**config.mk**
```make
export PLATFORM = asap7
export DESIGN_NAME = iterative_divider
export DESIGN_NICKNAME = d
export VERILOG_FILES = /design/src/rtl/iterative_divider.sv
export SDC_FILE = /design/constraint.sdc
export NUM_CORES = 1
export LEC_CHECK = 0
export BUFFER_PORTS_ARGS = -buffer_cell BUFx2_ASAP7_75t_R
export CAP_MARGIN = 20
export CORE_MARGIN = 2
export CORE_UTILIZATION = 45
export CORNER = WC
export DETAILED_ROUTE_END_ITERATION = 10
export PLACE_DENSITY = 0.71
export REMOVE_ABC_BUFFERS = 1
export SETUP_SLACK_MARGIN = 20.0
export SYNTH_ARGS = -nofsm -noshare
export SYNTH_HDL_FRONTEND = slang
export SYNTH_SLANG_ARGS = --single-unit
export TNS_END_PERCENT = 5
```
**constraint.sdc**
```tcl
# times in ps, capacitances in fF
create_clock -name clock -period 861 [get_ports clock]
set_input_delay 129.15 -clock clock [delete_from_list [all_inputs] [get_ports clock]]
set_output_delay 129.15 -clock clock [all_outputs]
set_load 2 [all_outputs]
```
**src/rtl/iterative_divider.sv**
```systemverilog
// Multi-cycle signed restoring divider: one quotient bit per clock, WIDTH
// iterations, then a one-cycle ready strobe with quotient and exception flag.
// Optional remainder output enabled by defining DIV_REMAINDER_OUT_EN.
module iterative_divider #(
  parameter int unsigned WIDTH = 32,
  parameter int unsigned CNT_W = 6
) (
  input  logic             clock,
  input  logic             reset_n,
  input  logic             ctrl_div,
  input  logic [WIDTH-1:0] data_operandA,
  input  logic [WIDTH-1:0] data_operandB,
  output logic [WIDTH-1:0] data_result,
`ifdef DIV_REMAINDER_OUT_EN
  output logic [WIDTH-1:0] data_remainder,
`endif
  output logic             data_exception,
  output logic             data_resultRDY,
  output logic             busy
);

  typedef enum logic [1:0] {IDLE, ITER, DONE} state_e;

  localparam logic [WIDTH-1:0] MIN_NEG  = {1'b1, {(WIDTH-1){1'b0}}};
  localparam logic [WIDTH-1:0] ALL_ONES = {WIDTH{1'b1}};
  localparam logic [CNT_W-1:0] LAST_IT  = CNT_W'(WIDTH - 1);

  state_e           state_q, state_d;
  logic [WIDTH-1:0] dvd_q, dvd_d;
  logic [WIDTH-1:0] dsr_q, dsr_d;
  logic [WIDTH-1:0] rem_q, rem_d;
  logic [WIDTH-1:0] quo_q, quo_d;
  logic [CNT_W-1:0] cnt_q, cnt_d;
  logic             sign_q_q, sign_q_d;
  logic             div0_q, div0_d;
  logic             ovf_q, ovf_d;
  logic [WIDTH-1:0] result_q, result_d;
  logic             exc_q, exc_d;
  logic             rdy_q, rdy_d;
  logic             busy_q, busy_d;
`ifdef DIV_REMAINDER_OUT_EN
  logic             sign_r_q, sign_r_d;
  logic [WIDTH-1:0] remout_q, remout_d;
`endif

  logic [WIDTH-1:0] a_abs, b_abs;
  logic [WIDTH:0]   rem_sh, diff;

  // Operand magnitudes and the (WIDTH+1)-bit trial subtraction.
  always_comb begin
    a_abs  = data_operandA[WIDTH-1] ? (~data_operandA + WIDTH'(1)) : data_operandA;
    b_abs  = data_operandB[WIDTH-1] ? (~data_operandB + WIDTH'(1)) : data_operandB;
    rem_sh = {rem_q, dvd_q[WIDTH-1]};
    diff   = rem_sh - {1'b0, dsr_q};
  end

  // Next-state and datapath update; a start pulse in any state restarts.
  always_comb begin
    state_d  = state_q;
    dvd_d    = dvd_q;
    dsr_d    = dsr_q;
    rem_d    = rem_q;
    quo_d    = quo_q;
    cnt_d    = cnt_q;
    sign_q_d = sign_q_q;
    div0_d   = div0_q;
    ovf_d    = ovf_q;
    result_d = result_q;
    exc_d    = exc_q;
    rdy_d    = 1'b0;
    busy_d   = busy_q;
`ifdef DIV_REMAINDER_OUT_EN
    sign_r_d = sign_r_q;
    remout_d = remout_q;
`endif
    if (ctrl_div) begin
      dvd_d    = a_abs;
      dsr_d    = b_abs;
      rem_d    = '0;
      quo_d    = '0;
      cnt_d    = '0;
      sign_q_d = data_operandA[WIDTH-1] ^ data_operandB[WIDTH-1];
      div0_d   = (data_operandB == '0);
      ovf_d    = (data_operandA == MIN_NEG) && (data_operandB == ALL_ONES);
      result_d = '0;
      exc_d    = 1'b0;
      busy_d   = 1'b1;
`ifdef DIV_REMAINDER_OUT_EN
      sign_r_d = data_operandA[WIDTH-1];
      remout_d = '0;
`endif
      state_d  = (data_operandB == '0) ? DONE : ITER;
    end else begin
      case (state_q)
        ITER: begin
          dvd_d = {dvd_q[WIDTH-2:0], 1'b0};
          if (!diff[WIDTH]) begin
            rem_d = diff[WIDTH-1:0];
            quo_d = {quo_q[WIDTH-2:0], 1'b1};
          end else begin
            rem_d = rem_sh[WIDTH-1:0];
            quo_d = {quo_q[WIDTH-2:0], 1'b0};
          end
          cnt_d = cnt_q + CNT_W'(1);
          if (cnt_q == LAST_IT) state_d = DONE;
        end
        DONE: begin
          result_d = div0_q ? '0 : (sign_q_q ? (~quo_q + WIDTH'(1)) : quo_q);
          exc_d    = div0_q | ovf_q;
`ifdef DIV_REMAINDER_OUT_EN
          remout_d = (div0_q | ovf_q) ? '0 :
                     (sign_r_q ? (~rem_q + WIDTH'(1)) : rem_q);
`endif
          rdy_d    = 1'b1;
          busy_d   = 1'b0;
          state_d  = IDLE;
        end
        default: ;
      endcase
    end
  end

  // State and datapath registers.
  always_ff @(posedge clock or negedge reset_n) begin
    if (!reset_n) begin
      state_q  <= IDLE;
      dvd_q    <= '0;
      dsr_q    <= '0;
      rem_q    <= '0;
      quo_q    <= '0;
      cnt_q    <= '0;
      sign_q_q <= 1'b0;
      div0_q   <= 1'b0;
      ovf_q    <= 1'b0;
      result_q <= '0;
      exc_q    <= 1'b0;
      rdy_q    <= 1'b0;
      busy_q   <= 1'b0;
`ifdef DIV_REMAINDER_OUT_EN
      sign_r_q <= 1'b0;
      remout_q <= '0;
`endif
    end else begin
      state_q  <= state_d;
      dvd_q    <= dvd_d;
      dsr_q    <= dsr_d;
      rem_q    <= rem_d;
      quo_q    <= quo_d;
      cnt_q    <= cnt_d;
      sign_q_q <= sign_q_d;
      div0_q   <= div0_d;
      ovf_q    <= ovf_d;
      result_q <= result_d;
      exc_q    <= exc_d;
      rdy_q    <= rdy_d;
      busy_q   <= busy_d;
`ifdef DIV_REMAINDER_OUT_EN
      sign_r_q <= sign_r_d;
      remout_q <= remout_d;
`endif
    end
  end

  assign data_result    = result_q;
  assign data_exception = exc_q;
  assign data_resultRDY = rdy_q;
  assign busy           = busy_q;
`ifdef DIV_REMAINDER_OUT_EN
  assign data_remainder = remout_q;
`endif

endmodule

```
# Yosys cells after proc, flatten, opt, wreduce, memory -nomap -nowiden
# Cells that the tools add are included.
dict set report word_totals {
  register_bits 174
  inputBits 67
  romBits 0
  output_inout_bits 35
  latchBits 0
  mem_count 0
  ram_bits 0
}
dict set report classes {
  n_shift 0
  n_bitwise 5
  div_mod_pow 0
  n_mul 0
  n_eq_ne 6
  n_addsub 5
  muxes 26
  n_lt_le_gt_ge 0
  reduce_logical 6
}
# operator count
set op_table {}
lappend op_table {{two-way mux 32 bit} 13}
lappend op_table {{adder 32 x 1 -> 32 bit (second input constant)} 3}
lappend op_table {{inverter 32 bit} 3}
lappend op_table {{equality test 32 bit (second input constant)} 2}
lappend op_table {{subtractor 33 x 32 -> 33 bit} 1}
lappend op_table {{logical NOT 32 bit} 1}
lappend op_table {{two-way mux 6 bit} 2}
lappend op_table {{two-way mux 1 bit} 7}
lappend op_table {{adder 6 x 1 -> 6 bit (second input constant)} 1}
lappend op_table {{equality test 6 x 5 -> 1 bit (second input constant)} 1}
lappend op_table {{two-way mux 2 bit} 3}
lappend op_table {{one-hot mux 2 bit (2 select lines)} 1}
lappend op_table {{nonzero test 2 bit} 2}
lappend op_table {{!= test 3 bit (second input constant)} 1}
lappend op_table {{nonzero test 3 bit} 1}
lappend op_table {{equality test 2 x 1 -> 1 bit (second input constant)} 1}
lappend op_table {{equality test 2 bit (second input constant)} 1}
lappend op_table {{AND reduction 2 bit} 1}
lappend op_table {{logical AND 1 bit} 1}
lappend op_table {{OR 1 bit} 1}
lappend op_table {{XOR 1 bit} 1}

# Logic depth before layout (Yosys ltp)
# Gate-level depths: netlist of the first run.
dict set report logic_depth {
  ltp_word 6
  ltp_mapped 13
  mapped_depth_nobuf 12
}

# Least setup slack after synthesis of the first run
# No wires, ideal clock.
dict set report synth_path {
  path_type {input -> register}
  startpoint {input port data_operandA[4]}
  endpoint {register dvd_q[28]}
  setup_slack_ps 81.7
  setup_ps 34.2
  cell_stages 11
  t_arrival_ps 745.2
  path_buffers 1
  cell_sequence {OR5x1 -> OR5x1 -> OR3x1 -> OR3x1 -> OR3x1 -> OR3x1 -> BUFx3 -> OR2x2 -> OA21x2 -> XOR2x2 -> OA21x2}
}
dict set report synth_via {
  elab_chain_cells 4
}
# element line_no
set synth_rtl {}
lappend synth_rtl {{start, declared} 11} ;# input logic [WIDTH-1:0] data_operandA,
lappend synth_rtl {{inverter 32 bit} 51} ;# a_abs = data_operandA[WIDTH-1] ? (~data_operandA + WIDTH'(1)) : data_operandA;
lappend synth_rtl {{adder 32 x 1 -> 32 bit} 51}
lappend synth_rtl {{two-way mux 32 bit} 51}
lappend synth_rtl {{two-way mux 32 bit} 76} ;# if (ctrl_div) begin
lappend synth_rtl {{end signal, assigned} 145} ;# dvd_q <= dvd_d;
lappend synth_rtl {{end, declared} 29} ;# logic [WIDTH-1:0] dvd_q, dvd_d;
# Every way passes these cells.
# A chain may end at the register's enable or synchronous reset.

# Worst setup path after layout of the first run
dict set report layout_path {
  startpoint {register dsr_q[0]}
  endpoint {register rem_q[0]}
}
dict set report layout_via {
  elab_chain_cells 4
}
# element line_no
set layout_rtl {}
lappend layout_rtl {{start, declared} 30} ;# logic [WIDTH-1:0] dsr_q, dsr_d;
lappend layout_rtl {{start signal, assigned} 146} ;# dsr_q <= dsr_d;
lappend layout_rtl {{subtractor 33 x 32 -> 33 bit} 54} ;# diff = rem_sh - {1'b0, dsr_q};
lappend layout_rtl {{two-way mux 32 bit} 97} ;# if (!diff[WIDTH]) begin
lappend layout_rtl {{two-way mux 32 bit} 94} ;# case (state_q)
lappend layout_rtl {{two-way mux 32 bit} 76}
lappend layout_rtl {{end signal, assigned} 147} ;# rem_q <= rem_d;
lappend layout_rtl {{end, declared} 31} ;# logic [WIDTH-1:0] rem_q, rem_d;
# Every way passes these cells. The select of a mux whose other input is x is not followed.

==> metrics.cfg, run 1 <==
[sta]
clock_skew_ps=8.67
fmax_ghz=1.29
slew_violations=0
setup_viol=0
relSlewSlack_pct=22.7
max_slew.worst_pin.slew_ps=247
finalHoldViolCount=0
fin_crit_sh_pct=90.1
post-route-min-period_ps=776
rsz0062_at_grt=false

[synthesis]
synthCells=1387
ys_warn_count=1
ys.flop_type=DFFASRHQNx1
ys_ff_latch=174
yosysSeqAreaShare_pct=35.3
syn-cell-area_um2=187
syn_avg_cell_area_um2=0.135
yosysUniqueCellTypes=35
async_reset_ff_share_pct=100

[power]
power.leakage_nw=2100
ir_worst_vdd_v=0.00117
p_per_area_nw_per_um2=2320

[clock_network]
cts_max_level=4
cts_tree=done
clk_pin_slew_ps=27
clock_path_buffers=2
post-cts-setup-buffers=0
cts_root_buf=BUFx4
cts_hold_repair.buffers=0
numCtsBuffers=17
clk_latency_ps=130
clock-sinks=174
post_cts_resized=0

[floorplanning]
dieWidth_um=24.4
dieArea_um2=594
core-area_um2=406
io_pins=102
rows=74
start_util_pct=46.0
die_h_um=24.4

[finish]
postLayoutCoreUtil_pct=50.8
postLayoutCellArea_um2=206
num_antenna_cells=0
area_growth_pct=10.3
drive_gt1_share_pct=36.8
nets=1658
fillers=2130

[setup_path]
path_max_fanout=19
worstSetupStartpointType=register
cp.arrival_ps=894
end_kind=register
cp.required_ps=979
crit_type=register to register

[global_route]
grt_overflow=0
grt_pass1_wl_um=5970
grt_pass1_vias=11848
grt_max_degree=88
grt_util_all_layers_pct=7.55

[min_path]
min_path_type=primary input to asynchronous set/reset pin

[drt]
viasPerCell=7.48
ant_nets=0
drt-pass1-iter-count=4
drc=0
wl_um=3750
via_count=13097
drt_iter0_drc=432
wire_per_inst_um=2.14

[placement]
place.gp.congestion=0.571
io_buffers=101
dpl_cell_area_um2=200
post-dp-hpwl_um=2750

[run_status]
status=completed

[job]
maxCapViolCount=0

layout make-up:
type	instances	area (um^2)	area share [%]
clock inverter	12	2.25	1.09
clock buffer	20	3.82	1.85
timing repair buffer	122	9.32	4.52
tie	174	7.61	3.69
sequential	174	66.0	32.0
tap	148	4.32	2.09
inverter	140	6.18	3.00
multi-input combinational	961	107	51.7
power by group:
group          switching (W)  total (W)  internal, W
combinational      0.0000695   0.000149    0.0000777
sequential         0.0000179   0.000169     0.000151
clock              0.0000801   0.000160    0.0000801
metrics by stage:
step	instances	setup TNS, ps	worst slack [ps]	power, W	hold slack [ps]
detailed placement	1718	0	39.2	0.000321	82.7
finish	1751	0	85.2	0.000479	33.9
floorplan	1449	-6184	-211	0.000293	79.4
CTS	1750	0	87.5	0.000481	5.59
global route	1751	0	59.9	0.000496	25.0
global placement	1718	0	47.2	0.000319	82.2
synthesized netlist by cell type, types with 2 or more instances:
library cell  number  area, um^2
OA211x2           67        7.81
OA21x2            71        7.25
DFFASRHQNx1      174        66.0
AO22x1            11        1.44
INVx1            140        6.12
BUFx2            110        8.02
AND4x1            38        3.88
NOR2x1            21        1.84
AO221x1           34        4.96
AO31x2             4       0.933
OR2x2             24        2.10
AND3x1            48        4.20
AOI21x1           11        1.28
OR4x1              5       0.510
AND5x1             7       0.816
MAJx2             18        2.36
OAI22x1           33        4.81
AO21x1            97        8.49
OR5x1              9        1.05
XOR2x2            40        6.42
OA31x2             2       0.437
NAND2x1          111        9.71
OAI21x1           16        1.87
AO32x1            13        1.52
AND2x2            99        8.66
OR3x1             70        6.12
XNOR2x2          106        17.0
metal layers:
layer | vias up | routed length (um) | GRT usage (%)
M1 | 5000 | - | -
M2 | 7400 | 1460 | 17.2
M3 | 602 | 1930 | 15.9
M4 | 95 | 247 | 1.44
M5 | 0 | 115 | 2.11
M6 | 0 | 0 | 0
M7 | - | 0 | 0
worst paths after layout:
path | from | end | slack, ps | depth (start not counted)
max in group asynchronous | reset_n | rem_q[21]$_DFFE_PN0P_ | 614 | 3
hold / removal | reset_n | dsr_q[2]$_DFFE_PN0P_ | 34 | 2
hold reg to reg | data_result[2]$_DFFE_PN0P_ | data_result[2]$_DFFE_PN0P_ | 82 | 1
setup reg to reg | dsr_q[0]$_DFFE_PN0P_ | rem_q[0]$_DFFE_PN0P_ | 85 | 12
min in group clock | data_operandA[0] | dvd_q[0]$_DFFE_PN0P_ | 35 | 2
setup / recovery | dsr_q[0]$_DFFE_PN0P_ | rem_q[0]$_DFFE_PN0P_ | 85 | 12
state kept, by name, summed over array words and instances (netlist names):
register,flops
div0_q,1
state_q,2
data_result,32
data_exception,1
data_resultRDY,1
dsr_q,32
dvd_q,32
rem_q,32
cnt_q,6
busy,1
quo_q,32
ovf_q,1
sign_q_q,1
worst max-delay path, stage by stage (launching register included):
cell and delay (ps):
DFFASRHQNx1 101, INVx1 31, AND2x2 37, FAx1 36, MAJx2 56, OA211x2 53
OA31x2 39, OR3x1 68, AO21x1 45, XNOR2x2 96, INVx1 83, OA211x2 71
OR3x1 44
layout by cell type (no fill, tap or decap), types with 17 or more instances in the layout:
cell,synthesis,layout
BUFx10,0,17
OAI22x1,33,33
BUFx2,110,112
OA21x2,71,71
MAJx2,18,18
INVx1,140,138
AO21x1,97,96
DFFASRHQNx1,174,174
OR2x2,24,24
OR3x1,70,70
AND3x1,48,48
NOR2x1,21,21
AND2x2,99,99
TIEHIx1,1,174
XOR2x2,40,40
XNOR2x2,106,106
AO221x1,34,34
OA211x2,67,67
AND4x1,38,38
NAND2x1,111,111
kinds of logic after synthesis:
family,after synthesis,share of synthesized area [%]
compound gates,362,22.2
xor+xnor,146,12.5
flops,174,35.3
simple gates,434,21.0
buf+inv,251,7.62
other cells,1,0.0234
fa+ha+maj,19,1.37
Power figures use the tool's default switching activity.
==> inputs of run 2 (changes only) <==
Settings changed: GPL_TIMING_DRIVEN set to 0.
==> run 2 against run 1 <==
Power rose by 1.4%. Sequential share of layout area fell by 0.70 points. Setup slack got worse by 19 ps. Core utilization rose by 1.1 points. Clock power barely moved. Non-clock buffer count rose by 13. Global-route usage barely moved. Fmax fell by 2.4%. Critical endpoint is now rem_q[30]$_DFFE_PN0P_.
==> metrics.cfg, run 2 (same netlist as run 1, synthesis figures left out) <==
[setup_path]
worstSetupStartpointType=register
end_kind=register
crit_family=compound AO/OA/AOI/OAI gates
crit_type=register to register
crit_chain=INVx1 > AND2x2 > FAx1 > MAJx2 > OA211x2 > OA31x2 > OR3x1 > AO21x1 > XNOR2x2 > BUFx12f > INVx1 > AO32x1 > OR3x1
max_stage_delay_ps=102
path_max_fanout=22
cp.required_ps=981
cp.arrival_ps=914
cp_num_buf_inv=3
reg2reg_depth=13
cp_slowest_cell=DFFASRHQNx1
cp_num_cells=13

[global_route]
grt_pass1_wl_um=5970
grt_util_all_layers_pct=7.54
grt_overflow=0
grt_max_degree=74
grt_pass1_vias=12059

[placement]
place.gp.congestion=0.570
post-dp-hpwl_um=2810
dpl_cell_area_um2=205
io_buffers=101

[sta]
setup_tns_ps=0
max_slew.worst_pin.slew_ps=284
finalHoldViolCount=0
fin_crit_sh_pct=92.3
post-route-min-period_ps=795
rsz0062_at_grt=false
setup_viol=0
relSlewSlack_pct=11.3
hold_ws_ps=24.6
slew_violations=0
fmax_ghz=1.26
clock_skew_ps=9.84

[drt]
wl_um=3730
ant_nets=0
viasPerCell=7.46
drc=0
via_count=13161
m2_length_um=1410
drt_iter0_drc=323
dr_wl_m4_um=256
wire_per_inst_um=2.11
drt-pass1-iter-count=4
wl_m3_um=1950

[clock_network]
clk_pin_slew_ps=26
numCtsBuffers=17
cts_max_level=4
cts_tree=done
clock_path_buffers=2
post_cts_resized=0
cts_root_buf=BUFx4
clk_latency_ps=132
clock-sinks=174

[power]
power.leakage_nw=2230
p_per_area_nw_per_um2=2300
ir_worst_vdd_v=0.00105

[finish]
nets=1671
most-common-layout-cells=174 x DFFASRHQNx1, 174 x TIEHIx1, 138 x INVx1
num_antenna_cells=0
drive_gt1_share_pct=37.3
area_growth_pct=12.8
postLayoutCellArea_um2=211

[floorplanning]
start_util_pct=46.0
dieArea_um2=594
core-area_um2=406
rows=74
dieWidth_um=24.4
io_pins=102
die_h_um=24.4

[min_path]
min_path_type=primary input to asynchronous set/reset pin

[job]
maxCapViolCount=0

[run_status]
status=completed

[run 2: cell types whose count changed in the layout (fill, tap and decap cells not counted), sizes merged]
| cell | before | now |
|---|---|---|
| BUF | 142 | 156 |
| CKINVDC | 4 | 3 |
[run 2: worst paths after layout]
kind	slack [ps]	start	to
max reg2reg	66	dsr_q[0]$_DFFE_PN0P_	rem_q[30]$_DFFE_PN0P_
min in group clock	38	data_operandA[0]	dvd_q[0]$_DFFE_PN0P_
min	25	reset_n	dsr_q[8]$_DFFE_PN0P_
max in group asynchronous	618	reset_n	quo_q[4]$_DFFE_PN0P_
min reg2reg	82	data_result[11]$_DFFE_PN0P_	data_result[11]$_DFFE_PN0P_
max	66	dsr_q[0]$_DFFE_PN0P_	rem_q[30]$_DFFE_PN0P_
[run 2: cell type report]
| class | count | area [um^2] |
|---|---|---|
| Multi-Input combinational cell | 961 | 107 |
| Timing Repair Buffer | 135 | 14.2 |
| Tap cell | 148 | 4.32 |
| Clock inverter | 11 | 1.82 |
| Tie cell | 174 | 7.61 |
| Clock buffer | 21 | 4.02 |
| Sequential cell | 174 | 66.0 |
| Inverter | 140 | 6.18 |
| Fill cell | 2133 | 195 |
[run 2: per-stage QoR]
step	cells	setup slack (ps)	total power (W)	utilization, %
after floorplan	1449	-211	0.000293	-
after global placement	1698	-744	0.000323	48.8
after detailed placement	1731	-1.60	0.000327	50.5
after CTS	1763	73.7	0.000488	51.9
after global routing	1764	47.0	0.000502	51.9
final	1764	66.2	0.000485	51.9
[run 2: repair_timing]
action,4_1_cts,5_1_grt
setup buffers,0,0
hold buffers,0,1
setup endpoints to repair,0,0
hold endpoints to repair,0,5
[run 2: worst register-to-register path: cells and delay by family (launching register included)]
family / cells / stage delay [ps]
compound gates: 4 / 198
simple gates: 3 / 151
buf+inv: 3 / 148
flops: 1 / 102
fa+ha+maj: 2 / 97
xor+xnor: 1 / 91
[run 2: where the power goes]
part	switching, W	internal (W)	leakage (nW)
combinational	0.0000699	0.0000834	1750
sequential	0.0000180	0.000151	375
clock	0.0000780	0.0000826	103
total	0.000166	0.000317	2230
[run 2: metal layers]
layer	global-route usage [%]	up-vias	part of all wire, %
M7	0	-	0
M6	0	0	0
M5	1.91	0	3.1
M4	1.84	99	6.9
M3	16.2	566	52
M2	16.6	7470	38
M1	-	5026	-
==> inputs of run 3 (changes only) <==
Settings changed: CORE_UTILIZATION 45 to 60, PLACE_DENSITY 0.71 to 0.88.
==> run 3 against run 2 <==
Combinational power hardly changed. Sequential power hardly changed. Die area is 21% lower. Core utilization is 17 points higher. Setup slack better by 2.9 ps. Sequential share of layout area hardly changed. Global-route usage is 1.6 points higher. First-iteration DRC count is 3.4% lower. Routed wire length is 4.5% lower. Register-to-register slack better by 3 ps. Critical path type unchanged. Largest cell class unchanged.
==> metrics.cfg, run 3 (same netlist as run 1, synthesis figures left out) <==
[run_status]
status=completed

[setup_path]
max_stage_delay_ps=103
cp_num_buf_inv=4
crit_chain=INVx1 > AND2x2 > FAx1 > MAJx2 > OA211x2 > OA31x2 > OR3x1 > AO21x1 > XNOR2x2 > BUFx12 > BUFx12f > INVx1 > AO32x1 > AO21x1
crit_family=compound AO/OA/AOI/OAI gates
cp.required_ps=955
crit_type=register to register
cp.arrival_ps=886
worstSetupStartpointType=register
end_kind=register
cp_slowest_cell=DFFASRHQNx1
path_max_fanout=21

[sta]
slew_violations=0
max_slew.worst_pin.slew_ps=287
clock_skew_ps=10.1
finalHoldViolCount=0
fin_crit_sh_pct=92.0
setup_ws_ps=69.1
relSlewSlack_pct=10.3
setup_viol=0
rsz0062_at_grt=false
fmax_ghz=1.26
post-route-min-period_ps=792

[clock_network]
cts_tree=done
cts_max_level=4
clk_latency_ps=128
cts_root_buf=BUFx4
post_cts_resized=0
clk_pin_slew_ps=29
clock-sinks=174
clock_path_buffers=2
numCtsBuffers=17

[floorplanning]
dieWidth_um=21.6
start_util_pct=61.6
rows=64
dieArea_um2=468
die_h_um=21.6
core-area_um2=303
io_pins=102

[drt]
wire_per_inst_um=2.04
wl_m3_um=1910
drt-pass1-iter-count=4
drt_iter0_drc=312
ant_nets=0
wl_um=3560
via_count=13230
viasPerCell=7.58
top_layer_used=M5
drc=0
m2_length_um=1230
dr_wl_m4_um=338

[power]
ir_worst_vdd_v=0.00128
power.leakage_nw=2230
p_per_area_nw_per_um2=2310

[global_route]
grt_pass1_wl_um=5720
grt_util_all_layers_pct=9.15
grt_overflow=0
grt_max_degree=77
grt_pass1_vias=11860

[finish]
num_antenna_cells=0
nets=1672
most-common-layout-cells=174 x DFFASRHQNx1, 174 x TIEHIx1, 138 x INVx1
drive_gt1_share_pct=37.4
fin_cells=1745
fillers=1535
area_growth_pct=12.6

[placement]
io_buffers=101
post-place-ws_ps=4.79
dp.cells=1710
place.gp.congestion=0.587
post-dp-hpwl_um=2700

[job]
maxCapViolCount=0

[min_path]
min_path_type=primary input to asynchronous set/reset pin

run 3: worst reg2reg max path: stages (launching register included):
cell and delay (ps):
DFFASRHQNx1 103, INVx1 33, AND2x2 38, FAx1 37, MAJx2 57, OA211x2 52
OA31x2 39, OR3x1 67, AO21x1 46, XNOR2x2 50, BUFx12 50, BUFx12f 43
INVx1 60, AO32x1 55, AO21x1 29
run 3: stage by stage:
step / setup TNS [ps] / cell area [um^2] / power [W] / utilization (%) / hold slack, ps
3_5_place_dp: 0 / 204 / 0.000326 / 67.2 / 82.7
4_1_cts: 0 / 210 / 0.000486 / 69.3 / 23.2
6_report: 0 / 210 / 0.000485 / 69.4 / 23.9
3_3_place_gp: -55041 / 197 / 0.000320 / 65.1 / 81.5
2_1_floorplan: -6184 / 186 / 0.000293 / - / 79.4
5_1_grt: 0 / 210 / 0.000501 / 69.4 / 18.0
run 3: where the power goes:
group,switching [W],total (W),internal (W)
sequential,0.0000178,0.000169,0.000151
clock,0.0000853,0.000161,0.0000759
combinational,0.0000697,0.000155,0.0000832
run 3: cell type report:
type / count / area [um^2] / area share, %
clock inverter: 15 / 2.89 / 1.37
clock buffer: 17 / 3.37 / 1.60
sequential: 174 / 66.0 / 31.4
tie: 174 / 7.61 / 3.62
inverter: 140 / 6.18 / 2.94
tap: 128 / 3.73 / 1.77
timing repair buffer: 136 / 14.1 / 6.68
multi-input combinational: 961 / 107 / 50.7
run 3: path summary, 6_finish.rpt:
check,from,to,slack (ps),cells after the start
setup reg to reg,dsr_q[0]$_DFFE_PN0P_,rem_q[31]$_DFFE_PN0P_,69,14
min in group clock,data_operandA[0],dvd_q[0]$_DFFE_PN0P_,38,2
hold / removal,reset_n,dsr_q[3]$_DFFE_PN0P_,24,2
setup / recovery,dsr_q[0]$_DFFE_PN0P_,rem_q[31]$_DFFE_PN0P_,69,14
max in group asynchronous,reset_n,data_result[15]$_DFFE_PN0P_,607,4
hold reg to reg,data_result[5]$_DFFE_PN0P_,data_result[5]$_DFFE_PN0P_,82,1
run 3: metal layers:
layer | vias up | GRT usage [%]
M2 | 7350 | 19.9
M5 | 0 | 1.78
M7 | - | 0
M6 | 0 | 0
M4 | 80 | 2.15
M3 | 772 | 20.3
M1 | 5028 | -
run 3: timing repair:
action	CTS	global route
hold buffers	1	0
setup buffers	0	2
setup endpoints to repair	0	7
hold endpoints to repair	1	0
